$ cat config.mk
export PLATFORM = ihp-sg13g2
export DESIGN_NAME = neuron_bank_rotator
export DESIGN_NICKNAME = d
export VERILOG_FILES = /design/src/rtl/neuron_bank_rotator.sv
export SDC_FILE = /design/constraint.sdc
export NUM_CORES = 1
export LEC_CHECK = 0
export BUFFER_PORTS_ARGS = -buffer_cell sg13g2_buf_2
export CORE_AREA = 24 24 344 347
export CTS_BUF_LIST = sg13g2_buf_8 sg13g2_buf_16
export DETAILED_ROUTE_END_ITERATION = 12
export DIE_AREA = 0 0 368 371
export GPL_ROUTABILITY_DRIVEN = 0
export PLACE_DENSITY = 0.73
export RECOVER_POWER = 25
export SETUP_SLACK_MARGIN = 0.4
export SLEW_MARGIN = 10
export SYNTH_ARGS = -nofsm -noshare
export SYNTH_HDL_FRONTEND = slang
export SYNTH_SLANG_ARGS = --single-unit
$ cat constraint.sdc
create_clock -name CLK -period 1.2 [get_ports CLK]
set_input_delay 0 -clock CLK [delete_from_list [all_inputs] [get_ports CLK]]
set_output_delay 0 -clock CLK [all_outputs]
set_load 0.05 [all_outputs]
$ cat src/rtl/neuron_bank_rotator.sv
// neuron_bank_rotator: rotates NB single-port neuron banks between a producer
// stream (pooling output) and a consumer stream (convolution input). Tracks a
// FREE/FILL/FULL/DRAIN state per bank, drives bank addresses and write strobes,
// and hides the one-cycle RAM read latency behind a 2-entry output FIFO.
module neuron_bank_rotator #(
  parameter int NB    = 3,
  parameter int depth = 3,
  parameter int W     = 16,
  parameter int A     = 11
) (
  input  logic                       CLK,
  input  logic                       RST_N,
  input  logic [A-1:0]               frameLen,
  input  logic                       wrValid,
  output logic                       wrReady,
  input  logic [W*(1<<depth)-1:0]    wrData,
  output logic                       rdValid,
  input  logic                       rdReady,
  output logic [W*(1<<depth)-1:0]    rdData,
  input  logic                       rdKeep,
  output logic [NB*A-1:0]            bankAddr,
  output logic [NB-1:0]              bankWrite,
  output logic [NB*W*(1<<depth)-1:0] bankIn,
  input  logic [NB*W*(1<<depth)-1:0] bankOut,
  output logic [$clog2(NB+1)-1:0]    fullCount,
  output logic                       frameDone
);

  localparam int WD = W * (1 << depth);
  localparam int BW = (NB > 1) ? $clog2(NB) : 1;
  localparam int CW = $clog2(NB + 1);

  typedef enum logic [1:0] {
    FREE  = 2'd0,
    FILL  = 2'd1,
    FULL  = 2'd2,
    DRAIN = 2'd3
  } bankState_t;

  bankState_t    state     [NB];
  bankState_t    stateNext [NB];
  bankState_t    wrState;
  bankState_t    rdState;
  logic [BW-1:0] wrBank;
  logic [BW-1:0] rdBank;
  logic [A-1:0]  wrAddr;
  logic [A-1:0]  rdAddr;
  logic          wrAccept;
  logic          wrLast;
  logic          rdIssue;
  logic          rdLast;
  logic          inFlight;
  logic          lastInFlight;
  logic          keepCap;
  logic [1:0]    fifoCount;
  logic [WD-1:0] fifoHead;
  logic [WD-1:0] fifoSecond;
  logic [WD-1:0] pushData;
  logic          fifoPop;
  logic [2:0]    occupancy;
  logic [CW-1:0] fullNow;

  function automatic logic [BW-1:0] nextBank(input logic [BW-1:0] b);
    return (b == BW'(NB - 1)) ? '0 : b + BW'(1);
  endfunction

  // Select the state of the write/read banks, the read data of the bank in flight, and count occupied banks
  always_comb begin
    wrState  = FREE;
    rdState  = FREE;
    pushData = '0;
    fullNow  = '0;
    for (int unsigned b = 0; b < NB; b++) begin
      if (BW'(b) == wrBank) wrState = state[b];
      if (BW'(b) == rdBank) begin
        rdState  = state[b];
        pushData = bankOut[b*WD +: WD];
      end
      if (state[b] == FULL || state[b] == DRAIN) fullNow = fullNow + CW'(1);
    end
  end

  assign wrReady  = RST_N && (wrState == FREE || wrState == FILL);
  assign wrAccept = wrValid && wrReady;
  assign wrLast   = wrAccept && (wrAddr == frameLen);

  assign rdValid   = (fifoCount != 2'd0);
  assign rdData    = fifoHead;
  assign fifoPop   = rdValid && rdReady;
  // A word popped this cycle frees a slot in time for the word issued now,
  // which keeps one word per cycle flowing with rdReady held high.
  assign occupancy = {1'b0, fifoCount} + {2'b00, inFlight} - {2'b00, fifoPop};
  // No issue while the final word of a pass is in flight: the bank is about to leave DRAIN.
  assign rdIssue   = (rdState == FULL || rdState == DRAIN) && !lastInFlight && (occupancy < 3'd2);
  assign rdLast    = rdIssue && (rdAddr == frameLen);

  assign bankIn = RST_N ? {NB{wrData}} : '0;

  // Bank state register
  always_ff @(posedge CLK or negedge RST_N) begin
    if (!RST_N) begin
      for (int unsigned b = 0; b < NB; b++) state[b] <= FREE;
    end else begin
      for (int unsigned b = 0; b < NB; b++) state[b] <= stateNext[b];
    end
  end

  // Bank next-state: write fill, read drain, and release or retain after the last word lands
  always_comb begin
    for (int unsigned b = 0; b < NB; b++) begin
      stateNext[b] = state[b];
      if (wrAccept && BW'(b) == wrBank) stateNext[b] = wrLast ? FULL : FILL;
      if (rdIssue && BW'(b) == rdBank && state[b] == FULL) stateNext[b] = DRAIN;
      if (lastInFlight && BW'(b) == rdBank) stateNext[b] = keepCap ? FULL : FREE;
    end
  end

  // Bank port outputs: idle banks see address 0 and no write
  always_comb begin
    bankAddr  = '0;
    bankWrite = '0;
    for (int unsigned b = 0; b < NB; b++) begin
      if (wrAccept && BW'(b) == wrBank) begin
        bankWrite[b]        = 1'b1;
        bankAddr[b*A +: A]  = wrAddr;
      end
      if (rdIssue && BW'(b) == rdBank) bankAddr[b*A +: A] = rdAddr;
    end
  end

  // Write and read bank pointers and word addresses
  always_ff @(posedge CLK or negedge RST_N) begin
    if (!RST_N) begin
      wrBank <= '0;
      wrAddr <= '0;
      rdBank <= '0;
      rdAddr <= '0;
    end else begin
      if (wrAccept) begin
        if (wrLast) begin
          wrAddr <= '0;
          wrBank <= nextBank(wrBank);
        end else begin
          wrAddr <= wrAddr + A'(1);
        end
      end
      if (rdIssue) rdAddr <= rdLast ? '0 : rdAddr + A'(1);
      if (lastInFlight && !keepCap) rdBank <= nextBank(rdBank);
    end
  end

  // Read-in-flight tracking, keep capture and end-of-pass pulse
  always_ff @(posedge CLK or negedge RST_N) begin
    if (!RST_N) begin
      inFlight     <= 1'b0;
      lastInFlight <= 1'b0;
      keepCap      <= 1'b0;
      frameDone    <= 1'b0;
    end else begin
      inFlight     <= rdIssue;
      lastInFlight <= rdLast;
      frameDone    <= rdLast;
      if (rdLast) keepCap <= rdKeep;
    end
  end

  // Two-entry output FIFO; the head register drives rdData directly
  always_ff @(posedge CLK or negedge RST_N) begin
    if (!RST_N) begin
      fifoCount  <= 2'd0;
      fifoHead   <= '0;
      fifoSecond <= '0;
    end else begin
      if (inFlight && fifoPop) begin
        if (fifoCount == 2'd1) begin
          fifoHead <= pushData;
        end else begin
          fifoHead   <= fifoSecond;
          fifoSecond <= pushData;
        end
      end else if (inFlight) begin
        if (fifoCount == 2'd0) fifoHead <= pushData;
        else                   fifoSecond <= pushData;
        fifoCount <= fifoCount + 2'd1;
      end else if (fifoPop) begin
        fifoHead  <= fifoSecond;
        fifoCount <= fifoCount - 2'd1;
      end
    end
  end

  // Occupied-bank count, one cycle behind the bank states
  always_ff @(posedge CLK or negedge RST_N) begin
    if (!RST_N) fullCount <= '0;
    else        fullCount <= fullNow;
  end

endmodule

==> flow_results.org, run 1 <==
** Outcome
- The run finished, with violations left.
- Failing checks :: setup timing

** Drt
- In the routed design, unresolved DRC markers number 0.
- The first routing iteration left 1450 violations.
- Via count :: 20.9k
- After detailed routing, the average wire length per cell comes to 39.5 microns.
- The detail route stage leaves a number of antenna-violating nets equal to 0.
- The final layout contains routed wiring with a total length of 139000 microns.
- Via density per instance :: 5.92
- For this run, the detailed router's first-pass iteration total came to 5.

** Clock tree
- Buffers inserted during clock tree synthesis total 46.
- Clock Path Buffers :: 3
- Htree depth :: 3
- Clock sink count :: 292
- The clock reaches the later pin of the worst-skew pair after 0.28 ns.
- Library cell used as clock root buffer :: sg13g2_buf_16
- Post-cts hold buffer count :: 35
- Clock slew at the register clock pins of the worst setup and hold paths :: 0.03 ns
- Clock tree from TritonCTS :: built

** Timing
- Final worst-path cycle share :: 1.32
- Number of max-fanout violations in the final report :: 0
- Unrepaired setup endpoints after global routing :: yes
- For the pin with the worst max-slew slack, the measured transition is 0.266 ns.
- Worst setup margin :: -0.383 ns
- Count of final hold-check violations :: 0
- The worst pin sits at a relative slew slack of 0.894.
- Across the routed clock network, the largest skew measured is 0.00861 ns.
- Period minus WS final :: 1.58 ns
- Finish-stage setup viols :: 318
- For this run, the top clock speed supported by timing is 632 MHz.
- Count of final max-slew check failures :: 0

** Setup path
- At the worst endpoint, the required time is 1.20 ns.
- CP Launch Type :: flop
- For the worst flop-to-flop path, the logic depth is 14.
- Worst setup endpoint :: bankAddr[19]
- In this run the critical register-to-register path is launched from rdBank[1].
- The slowest stage of the critical path is the sg13g2_dfrbpq_2 cell.
- The critical path in this run is classified as flop to output pin.
- STA classifies the critical path endpoint as an output pin.
- In this design, the stage delay of the slowest critical-path cell is 0.19 ns.
- Worst reg-to-reg setup slack :: -0.30 ns
- Cell-by-cell trace of the critical path :: buf_8 > buf_16 > nor2b_1 > mux2_2 > nand4_1 > buf_4 > buf_8 > o21ai_1 > buf_4
- Arrival time worst endpoint :: 1.58 ns
- Endpoint of the worst register-to-register path :: rdData[126]
- Largest fanout of any net on the critical path :: 8
- The critical path starts at rdBank[1].

** Die
- Core area :: 0.102 sq mm
- The floorplan has 84 rows.
- Die Footprint :: 0.137 sq mm
- Width of the die :: 368 microns
- I/O Pins :: 1081
- Initial core utilization :: 0.320
- Chip height :: 371 microns
- Tap cells :: 0

** Finish
- In the layout the commonest cells are sg13g2_buf_2, sg13g2_o21ai_1, sg13g2_buf_1.
- Synthesis-to-layout area growth :: 52.2%
- Leaving out fill and tap cells, the most frequent cell in the layout is sg13g2_buf_2.
- Share of cells above drive strength 1 :: 0.454
- The finished layout holds 3523 standard cells, fillers aside.
- Count of nets after finishing :: 4045

** GRT
- Number of global-route vias before repair :: 20.2k
- Global-route congestion overflow total :: 0
- The first global-routing pass estimated 185000 microns of wire.
- Antenna violations before repair :: 5
- Entering global routing, the biggest net connects 9 pins.
- All-Layer GR Usage :: 0.125

** Job
- The tool flagged a number of max-cap violations equal to 0.

** Synthesis
- Per-instance average area after synthesis :: 14.8 sq um
- Synthesized area :: 0.0324 sq mm
- Net count after synthesis :: 2718
- For this run, the number of Yosys warnings is 1.
- Synthesis produced a netlist whose cell count is 2190.
- Synthesis instantiated 36 different standard cells from the library.
- Of the synthesized area, sequential elements account for 0.441.
- Among all flip-flop cells after synthesis, the most frequent one is sg13g2_dfrbpq_1.
- Counting flops and latches in the post-synthesis netlist gives 292.

** Min path
- Worst min-delay path class :: primary input to flop
- Hold-critical path depth :: 4

** Pwr
- IR analysis of the VDD net gives a maximum drop of 38.3 mV.
- Total power for the finished layout comes to 27.1 mW.
- Leakage component of the power :: 3710 nW
- In this run the power density over the cells is 549 mW/mm^2.

** Placed design
- Counting tap cells, the placed design contains a total of 3350 instances.
- After legalization and detailed placement, the total HPWL measured 117000 microns.
- Buffers on Ports :: 1080
-- metrics by stage --
stage | worst slack (ns) | setup TNS (ns) | utilization | hold slack (ns) | area, sq um
2_1_floorplan | -0.458 | -4.77 | - | 0.0970 | 35100
6_report | -0.383 | -44.92 | 0.487 | 0.0242 | 49400
3_3_place_gp | -0.0638 | -1.43 | 0.440 | 0.194 | 44600
5_1_grt | -0.509 | -105.33 | 0.487 | -0.0132 | 49400
3_5_place_dp | -0.194 | -12.41 | 0.440 | 0.195 | 44700
4_1_cts | -0.278 | -24.03 | 0.483 | -0.0140 | 49100
-- where the power goes --
group	total (mW)	switching, mW	internal, mW
Clock	9.01	3.06	5.95
Combinational	4.66	2.91	1.75
Sequential	13.5	0.0915	13.4
Total	27.1	6.06	21.1
-- kinds of logic (layout without fill, tap and decap cells) --
| family | count (synthesis) | in the layout | share of synthesized area |
|---|---|---|---|
| compound gates | 596 | 596 | 0.176 |
| xor+xnor | 25 | 25 | 0.0112 |
| buf+inv | 484 | 1814 | 0.131 |
| flops | 292 | 292 | 0.441 |
| mux | 135 | 135 | 0.0756 |
| other cells | 0 | 3 | 0 |
| simple gates | 658 | 658 | 0.165 |
-- layer usage --
layer   up-vias  wire [microns]  global-route usage
Metal3      862           54600               0.177
Metal5        -             122                   0
Metal4       94           12300              0.0317
Metal2     9822           72100               0.308
Metal1    10100               -                   -
-- critical path: cells and delay by family (launching register included) --
kind                   cells  cell delay, ns
AOI/OAI and AO/OA          1            0.13
and+or+nand+nor            2            0.24
muxes                      1            0.17
DFF                        1            0.19
buffers and inverters      5            0.57
-- worst min-delay path by stage --
stage / start / to / slack [ns]
detailed placement: rdKeep / keepCap / 0.20
global route: rdReady / fifoCount[1] / -0.01
floorplan: RST_N / fifoCount[0] / 0.1
finish: rdReady / fifoCount[1] / 0.02
CTS: rdReady / fifoCount[1] / -0.01
global placement: rdKeep / keepCap / 0.19
-- sequential cells by signal (all words and copies together), names as in the netlist --
register	count
fifoSecond	128
rdData	128
rdAddr	11
wrAddr	11
state	3
fifoCount	2
fullCount	2
rdBank	2
wrBank	2
inFlight	1
keepCap	1
lastInFlight	1
-- cells in the mapped netlist (all sizes together), types with 4 or more instances --
cell type / instances / area, sq um
a21o: 17 / 216
or2: 4 / 36.3
nand3: 14 / 127
nand4: 9 / 98.0
a22oi: 129 / 1400
a21oi: 10 / 96.2
mux2: 135 / 2450
nor2: 13 / 94.3
xnor2: 25 / 363
o21ai: 437 / 3960
nor2b: 6 / 58.1
nand2: 438 / 3190
nor3: 9 / 96.2
and2: 136 / 1230
dfrbpq: 292 / 14300
buf: 465 / 4150
nor4: 13 / 207
inv: 19 / 109
-- area by class of cell --
cell class                 instances  area [sq um]
multi-input combinational       1414         14600
inverter                          19           116
clock inverter                     2          14.5
sequential                       292         14300
clock buffer                      49          2220
antenna                            3          16.3
fill                            5778         52100
timing repair buffer            1744         18100
-- repair_timing --
item	4_1_cts	5_1_grt
endpoints found under the hold margin	35	1
pin swaps	115	90
setup buffers	50	34
gates resized for setup	164	27
setup endpoints to repair	716	719
No activity file was read; power rests on OpenSTA's default activity.
==> inputs of run 2 (changes only) <==
- ABC_AREA: not set -> 1
==> flow_results.org, run 2 <==
** Clock tree
- The library cell used as clock root buffer is sg13g2_buf_16 (unchanged).
- The H-tree level count is 3 (unchanged).
- Clock slew at the register clock pins of the worst setup and hold paths :: 0.03 ns (about the same)
- The maximum clock path buffer count came to 3 (unchanged).
- The insertion delay to the later sink of the worst-skew pair was 0.28 ns (about the same).
- The clock sink count was 295 (was 292).
- TritonCTS Buffers :: 46 (unchanged)
- Clock tree from TritonCTS :: built (unchanged)

** Min path
- The class of the most critical hold timing path is primary input to flop (unchanged).
- The number of instances on the worst hold path was 5 (was 4).
- The critical hold path startpoint was bankOut[368] (was rdReady).
- The endpoint with the worst hold slack was rdData[112] (was fifoCount[1]).

** Timing
- The worst-case setup margin in the final layout was -0.296 ns (was -0.383 ns).
- Highest attainable clock frequency :: 668 MHz (was 632 MHz)
- The aggregate negative setup slack is -39.71 ns (was -44.92 ns).
- Number of max-fanout violations in the final report :: 0 (unchanged)
- Unrepaired setup endpoints after global routing :: yes (unchanged)
- The final critical-path required period came to 1.50 ns (was 1.58 ns).
- Finish-stage setup viols :: 408 (was 318)
- Count of final hold-check violations :: 0 (unchanged)
- The post-route clock skew was 0.0184 ns (was 0.00861 ns).
- The number of pins exceeding their max-slew limit in the final report is 0 (unchanged).
- Max-slew headroom :: 0.892 (was 0.894)
- Final worst-path cycle share :: 1.25 (was 1.32)
- Transition time at the pin with the least slew margin :: 0.272 ns (was 0.266 ns)
- Hold slack :: 0.0290 ns (was 0.0242 ns)

** GRT
- All-Layer GR Usage :: 0.138 (was 0.125)
- Antenna violations before repair :: 6 (was 5)
- Maximum number of pins on one net before global-route repair :: 9 (unchanged)
- Global-route congestion overflow total :: 0 (unchanged)
- The number of global-route vias before repair was 21.8k (was 20.2k).
- The first-pass GRT wire length was 202000 microns (was 185000 microns).

** Setup path
- The endpoint type of the worst setup path was a flop (was output pin).
- The worst endpoint required time came to 1.35 ns (was 1.20 ns).
- The critical-path maximum fanout was 5 (was 8).
- The reg2reg setup slack was -0.30 ns (about the same).
- R2r worst-path depth :: 15 (was 14)
- The startpoint type of the worst setup path is a flop (unchanged).
- Critical Setup Path Class :: flop to flop (was flop to output pin)
- Arrival time worst endpoint :: 1.65 ns (was 1.58 ns)
- The capture instance of the worst register-to-register path was state[4] (was rdData[126]).
- Startpoint of the lowest-slack register-to-register path :: wrBank[0] (was rdBank[1])

** Die
- The initial core utilization is 0.320 (about the same).
- The vertical die dimension was 371 microns (unchanged).
- The area of the core came to 0.102 sq mm (unchanged).
- The die extent in x was 368 microns (unchanged).
- I/O Pins :: 1081 (unchanged)
- Number of core rows :: 84 (unchanged)
- The area of the die was 0.137 sq mm (unchanged).
- Tap cells :: 0 (unchanged)

** Placed design
- The placed wire-length estimate after detailed placement came to 125000 microns (was 117000 microns).
- Placed inst area :: 0.0442 sq mm (was 0.0447 sq mm)
- The count of port buffers added during placement is 1080 (unchanged).
- The number of cells after detailed placement came to 3412 (was 3350).
- The post-place setup slack came to -0.258 ns (was -0.194 ns).

** Drt
- Final ANT Viol Nets :: 0 (unchanged)
- The count of TritonRoute iterations in the first routing pass was 5 (unchanged).
- The number of design rule violations left after detail routing is 0 (unchanged).
- WL final :: 163000 microns (was 139000 microns)
- Via count :: 23.0k (was 20.9k)
- Via density per instance :: 6.21 (was 5.92)
- The average detailed-routed wire length per instance came to 44.1 microns (was 39.5 microns).
- Number of DRC markers in iteration 0 :: 2106 (was 1450)

** Synthesis
- Cell taking the most area after synthesis :: sg13g2_dfrbpq_1 (unchanged)
- Net count after synthesis :: 2890 (was 2718)
- The number of warnings printed during yosys synthesis came to 1 (unchanged).
- Area contributors post-synth: sg13g2_dfrbpq_1, sg13g2_nand2_1, sg13g2_mux2_1, sg13g2_buf_1, sg13g2_a22oi_1 (was sg13g2_dfrbpq_1, sg13g2_o21ai_1, sg13g2_nand2_1, sg13g2_mux2_1, sg13g2_buf_1).
- Top cells by instance count after synthesis :: sg13g2_nand2_1, sg13g2_inv_1, sg13g2_buf_1, sg13g2_dfrbpq_1, sg13g2_a22oi_1 (was sg13g2_o21ai_1, sg13g2_nand2_1, sg13g2_dfrbpq_1, sg13g2_buf_1, sg13g2_and2_1)
- Synthesis-stage register bit count :: 295 (was 292)
- Part of the Yosys area used for sequential elements :: 0.445 (was 0.441)
- The average footprint of a synthesized cell was 13.8 sq um (was 14.8 sq um).
- Top-area cell type share of the netlist area :: 0.445 (was 0.441)
- The most common flop cell mapped by yosys was sg13g2_dfrbpq_1 (unchanged).
- Cell with the most instances after synthesis :: sg13g2_nand2_1 (was sg13g2_o21ai_1)
- Synthesized area :: 0.0325 sq mm (was 0.0324 sq mm)
- The unique cell type count in the Yosys netlist is 29 (was 36).
- The gate count of the mapped netlist was 2362 (was 2190).

** Pwr
- The maximum vdd ir drop is 12.5 mV (was 38.3 mV).
- The leakage power summed over all cells is 3600 nW (was 3710 nW).
- The net switching component of the power was 12.0 mW (was 6.06 mW).
- The register share of total power came to 0.457 (was 0.496).
- The switching fraction of total power came to 0.321 (was 0.223).
- The combinational cell fraction of total power came to 0.301 (was 0.172).
- Areal power density over the cells :: 688 mW/mm^2 (was 549 mW/mm^2)
- Internal portion of total power :: 25.4 mW (was 21.1 mW)
- Portion of total power attributed to the clock network :: 0.242 (was 0.332)
- Post-layout total power :: 37.5 mW (was 27.1 mW)

** Outcome
- Run status: finished, violations left (unchanged).
- Failing checks :: setup timing (unchanged)

** Finish
- The number of nets at the end of the flow is 4224 (was 4045).
- Synthesis-to-layout area growth :: 67.5% (was 52.2%)
- Post-route non-filler standard cell count :: 3699 (was 3523)
- Most used cells in the layout excluding fill and tap cells: sg13g2_buf_2, sg13g2_nand2_1, sg13g2_inv_1 (was sg13g2_buf_2, sg13g2_o21ai_1, sg13g2_buf_1).
- Commonest non-fill, non-tap cell in the layout :: sg13g2_buf_2 (unchanged)
- Share of cells above drive strength 1 :: 0.478 (was 0.454)
- The number of filler instances in the final layout was 5206 (was 5778).
- The end-of-flow core utilization is 0.536 (was 0.487).
- Post-route design area :: 0.0544 sq mm (was 0.0494 sq mm)

** Job
- The number of max-cap violations is 0 (unchanged).
[run 2: cell types whose count changed after synthesis, moves of 56 or more]
| cell | before | now |
|---|---|---|
| sg13g2_a21oi_1 | 9 | 138 |
| sg13g2_a22oi_1 | 129 | 209 |
| sg13g2_and2_1 | 136 | 2 |
| sg13g2_buf_2 | 120 | 64 |
| sg13g2_inv_1 | 18 | 379 |
| sg13g2_o21ai_1 | 437 | 124 |
[run 2: power by group through the flow]
stage / Clock, mW / Combinational (mW) / Sequential, mW
6_report: 9.07 / 11.3 / 17.1
3_5_place_dp: 0 / 10.6 / 17.2
4_1_cts: 9.08 / 10.8 / 17.1
5_1_grt: 9.48 / 11.7 / 17.3
2_1_floorplan: 0 / 3.21 / 20.3
3_3_place_gp: 0 / 10.5 / 17.1
[run 2: cell type report]
class	count	area [sq um]	share of cell area
repair buffers	1702	22100	0.406
flip-flops and latches	295	14500	0.266
multi-input cells	1265	13300	0.245
inverters	386	2330	0.0428
clock buffers	49	2220	0.0408
clock inverters	1	5.44	0.000100
diodes	1	5.44	0.000100
[run 2: logic make-up after synthesis]
kind of cell	Yosys count	synth area share
flip-flops	295	0.445
AO/OA/AOI/OAI	472	0.143
AND/OR/NAND/NOR	638	0.151
XOR/XNOR	27	0.0121
multiplexers	128	0.0715
buffers and inverters	802	0.177
[run 2: repair_timing]
item | in CTS | in global routing
pin swaps | 179 | 184
gates cloned | 0 | 0
setup endpoints to repair | 694 | 720
resized for setup | 273 | 400
setup buffers | 84 | 62
hold buffers | 90 | 0
endpoints found under the hold margin | 77 | 0
[run 2: how the worst max path moves through the flow]
stage	startpoint	to	slack [ns]	cells after the start
detailed placement	rdBank[0]	rdData[42]	-0.26	10
finish	wrBank[0]	state[4]	-0.30	15
global route	wrBank[0]	state[4]	-0.39	16
CTS	fifoCount[0]	bankAddr[22]	-0.26	9
global placement	rdBank[1]	rdData[112]	-0.01	9
floorplan	wrBank[0]	state[5]	-0.12	12
[run 2: worst max-delay path: stages (launching register included)]
cell             delay (ns)
sg13g2_dfrbpq_2        0.21
sg13g2_buf_1           0.09
sg13g2_nor3_2          0.04
sg13g2_nor4_2          0.14
sg13g2_buf_2           0.16
sg13g2_nand2_2         0.10
sg13g2_buf_1           0.09
sg13g2_buf_1           0.07
sg13g2_buf_1           0.06
sg13g2_buf_1           0.07
sg13g2_buf_1           0.07
sg13g2_buf_1           0.07
sg13g2_buf_1           0.08
sg13g2_nand2_1         0.04
sg13g2_a21oi_1         0.06
sg13g2_nor2b_1         0.05
[run 2: metal layers]
layer | part of all wire | track usage | vias to the layer above | wire length, microns
Metal4 | 0.13 | 0.0397 | 82 | 20600
Metal2 | 0.47 | 0.322 | 11100 | 77100
Metal1 | - | - | 10200 | -
Metal5 | 0.0028 | 0.000841 | - | 464
Metal3 | 0.40 | 0.204 | 1564 | 65000
==> inputs of run 3 (changes only) <==
- SETUP_SLACK_MARGIN: 0.4 -> 0.5
==> flow_results.org, run 3 (same netlist as run 2, synthesis figures left out) <==
** Timing
- Finish-stage setup viols :: 463 (was 408)
- The number of pins exceeding their max-slew limit in the final report was 0 (unchanged).
- The max-fanout violation count was 0 (unchanged).
- Transition time at the pin with the least slew margin :: 0.378 ns (was 0.272 ns)
- The post-route clock skew came to 0.00794 ns (was 0.0184 ns).
- Unrepaired setup endpoints after global routing :: yes (unchanged)
- Count of final hold-check violations :: 0 (unchanged)
- Highest attainable clock frequency :: 660 MHz (was 668 MHz)
- Total negative slack for setup checks :: -50.15 ns (was -39.71 ns)
- Hold slack :: 0.0387 ns (was 0.0290 ns)
- Period minus WS final :: 1.51 ns (was 1.50 ns)
- The max-slew headroom at the worst pin is 0.849 (was 0.892).
- The portion of the clock cycle consumed by the worst path in the final layout was 1.26 (was 1.25).
- The worst-case setup margin in the final layout was -0.314 ns (was -0.296 ns).

** Drt
- The detailed router's first-iteration violation count was 1647 (was 2106).
- The Metal3 wire length came to 62300 microns (was 65000 microns).
- The count of TritonRoute iterations in the first routing pass is 5 (unchanged).
- Metal2 wire length :: 72200 microns (was 77100 microns)
- Final ANT Viol Nets :: 0 (unchanged)
- The detailed-route wire length is 149000 microns (was 163000 microns).
- The number of design rule violations left after detail routing was 0 (unchanged).
- Highest metal layer used by the detailed router :: Metal5 (unchanged)
- The number of vias after detailed routing was 21.7k (was 23.0k).
- Total Metal4 wirelength after detailed routing :: 13800 microns (was 20600 microns)
- The average detailed-routed wire length per instance came to 40.4 microns (was 44.1 microns).
- The mean number of vias per cell was 5.88 (was 6.21).

** Clock tree
- The library cell used as clock root buffer is sg13g2_buf_16 (unchanged).
- TritonCTS Buffers :: 46 (unchanged)
- Clock slew at the register clock pins of the worst setup and hold paths :: 0.02 ns (was 0.03 ns)
- The maximum clock path buffer count came to 3 (unchanged).
- Htree depth :: 3 (unchanged)
- The TritonCTS clock tree was built (unchanged).
- Worst skew pair latency :: 0.27 ns (was 0.28 ns)
- Clock sink count :: 295 (unchanged)

** Setup path
- The path depth of the worst reg2reg path was 18 (was 15).
- Worst path top cell family by delay :: buffers and inverters (unchanged)
- Critical Path End Type :: flop (unchanged)
- Worst reg-to-reg setup slack :: -0.31 ns (was -0.30 ns)
- The most common cell type on the critical path is sg13g2_buf_1 (unchanged).
- The longest individual stage delay on the worst path is 0.21 ns (about the same).
- The launching instance or port of the critical path is rdBank[1] (was wrBank[0]).
- Startpoint of the lowest-slack register-to-register path :: rdBank[1] (was wrBank[0])
- The combined buffer and inverter count along the critical path is 17 (was 9).
- Arrival time worst endpoint :: 1.66 ns (was 1.65 ns)
- The critical-path cell with the highest stage delay was sg13g2_dfrbpq_2 (unchanged).
- CP Launch Type :: flop (unchanged)
- Required time reported for the critical path endpoint :: 1.34 ns (was 1.35 ns)
- Endpoint of the worst register-to-register path :: rdBank[1] (was state[4])
- Cell-by-cell trace of the critical path :: inv_4 > buf_1 > buf_1 > buf_1 > buf_1 > buf_1 > buf_1 > buf_1 > buf_1 > buf_1 > buf_1 > buf_1 > buf_1 > buf_1 > buf_1 > buf_2 > buf_2 > o21ai_1 (was buf_1 > nor3_2 > nor4_2 > buf_2 > nand2_2 > buf_1 > buf_1 > buf_1 > buf_1 > buf_1 > buf_1 > buf_1 > nand2_1 > a21oi_1 > nor2b_1)
- The path type of the worst setup path was flop to flop (unchanged).
- The critical-path maximum fanout came to 3 (was 5).

** Pwr
- Post-layout total power :: 37.1 mW (was 37.5 mW)
- Largest vdd supply drop :: 22.9 mV (was 12.5 mV)
- Leakage component of the power :: 3610 nW (was 3600 nW)
- Areal power density over the cells :: 699 mW/mm^2 (was 688 mW/mm^2)

** Min path
- Hold-critical path depth :: 5 (unchanged)
- HP Start :: bankOut[266] (was bankOut[368])
- Worst min-delay path class :: primary input to flop (unchanged)
- Hold-critical path endpoint :: rdData[10] (was rdData[112])

** Job
- Count of maximum capacitance violations :: 0 (unchanged)

** Placed design
- Placed inst area :: 0.0440 sq mm (was 0.0442 sq mm)
- The placed wire-length estimate after detailed placement came to 123000 microns (was 125000 microns).
- Buffers on Ports :: 1080 (unchanged)

** Outcome
- Failing checks :: setup timing (unchanged)
- Run status: finished, violations left (unchanged).

** GRT
- The final global-route overflow total came to 0 (unchanged).
- Global-route wire length before repair :: 192000 microns (was 202000 microns)
- All-Layer GR Usage :: 0.130 (was 0.138)
- The largest net degree at the start of global routing is 9 (unchanged).
- The initial antenna violation count is 0 (was 6).
- Number of global-route vias before repair :: 21.1k (was 21.8k)

** Finish
- The area of all placed cells without fillers is 0.0531 sq mm (was 0.0544 sq mm).
- The fraction of final layout cells with drive strength greater than 1 came to 0.489 (was 0.478).
- The layout overhead on the synthesized area came to 63.2% (was 67.5%).
- Count of nets after finishing :: 4213 (was 4224)
- Most used cells in the layout excluding fill and tap cells: sg13g2_buf_2, sg13g2_nand2_1, sg13g2_dfrbpq_1 (was sg13g2_buf_2, sg13g2_nand2_1, sg13g2_inv_1).
- The end-of-flow core utilization was 0.523 (was 0.536).
- The antenna diode count came to 0 (was 1).
- Commonest non-fill, non-tap cell in the layout :: sg13g2_buf_2 (unchanged)

** Die
- Tap cells :: 0 (unchanged)
- The standard-cell row count came to 84 (unchanged).
- Chip height :: 371 microns (unchanged)
- Initial core utilization :: 0.320 (unchanged)
- Die Footprint :: 0.137 sq mm (unchanged)
- Core area :: 0.102 sq mm (unchanged)
- Width of the die :: 368 microns (unchanged)
- I/O Pins :: 1081 (unchanged)
run 3: metrics by stage:
stage	instances	setup slack, ns
2_1_floorplan	2362	-0.122
3_3_place_gp	3420	-0.0591
3_5_place_dp	3428	-0.245
4_1_cts	3628	-0.302
5_1_grt	3687	-0.388
6_report	3687	-0.314
run 3: what timing repair did:
| action | 4_1_cts | 5_1_grt |
|---|---|---|
| hold endpoints to repair | 37 | 1 |
| gates resized for setup | 281 | 322 |
| pin swaps | 117 | 202 |
| setup buffers | 111 | 58 |
| hold buffers | 39 | 1 |
| setup endpoints to repair | 811 | 907 |
run 3: worst max path at each step:
stage / cells after the start / endpoint
floorplan: 12 / state[5]
global placement: 9 / rdData[86]
detailed placement: 10 / rdData[97]
CTS: 8 / bankAddr[0]
global route: 9 / bankAddr[18]
finish: 18 / rdBank[1]
run 3: worst min-delay path, delay by kind of cell:
kind | cells | cell delay [ns]
compound gates | 2 | 0.13
buf+inv | 2 | 0.09
simple gates | 1 | 0.05
run 3: area by class of cell:
type | count | area [sq um]
Inverter | 386 | 2430
Fill cell | 5444 | 48400
Clock inverter | 1 | 5.44
Sequential cell | 295 | 14500
Multi-Input combinational cell | 1265 | 13400
Clock buffer | 49 | 2220
Timing Repair Buffer | 1691 | 20600
run 3: where the power goes:
part	total, mW	internal (mW)	switching [mW]
clock network	9.03	5.94	3.08
registers	17.0	16.2	0.842
logic	11.0	3.21	7.82
total	37.1	25.4	11.7
run 3: routing by layer:
layer   global-route usage  vias to the layer above
Metal3               0.200                     1090
Metal4              0.0298                       62
Metal2               0.302                    10300
Metal1                   -                    10200
Metal5             0.00235                        -
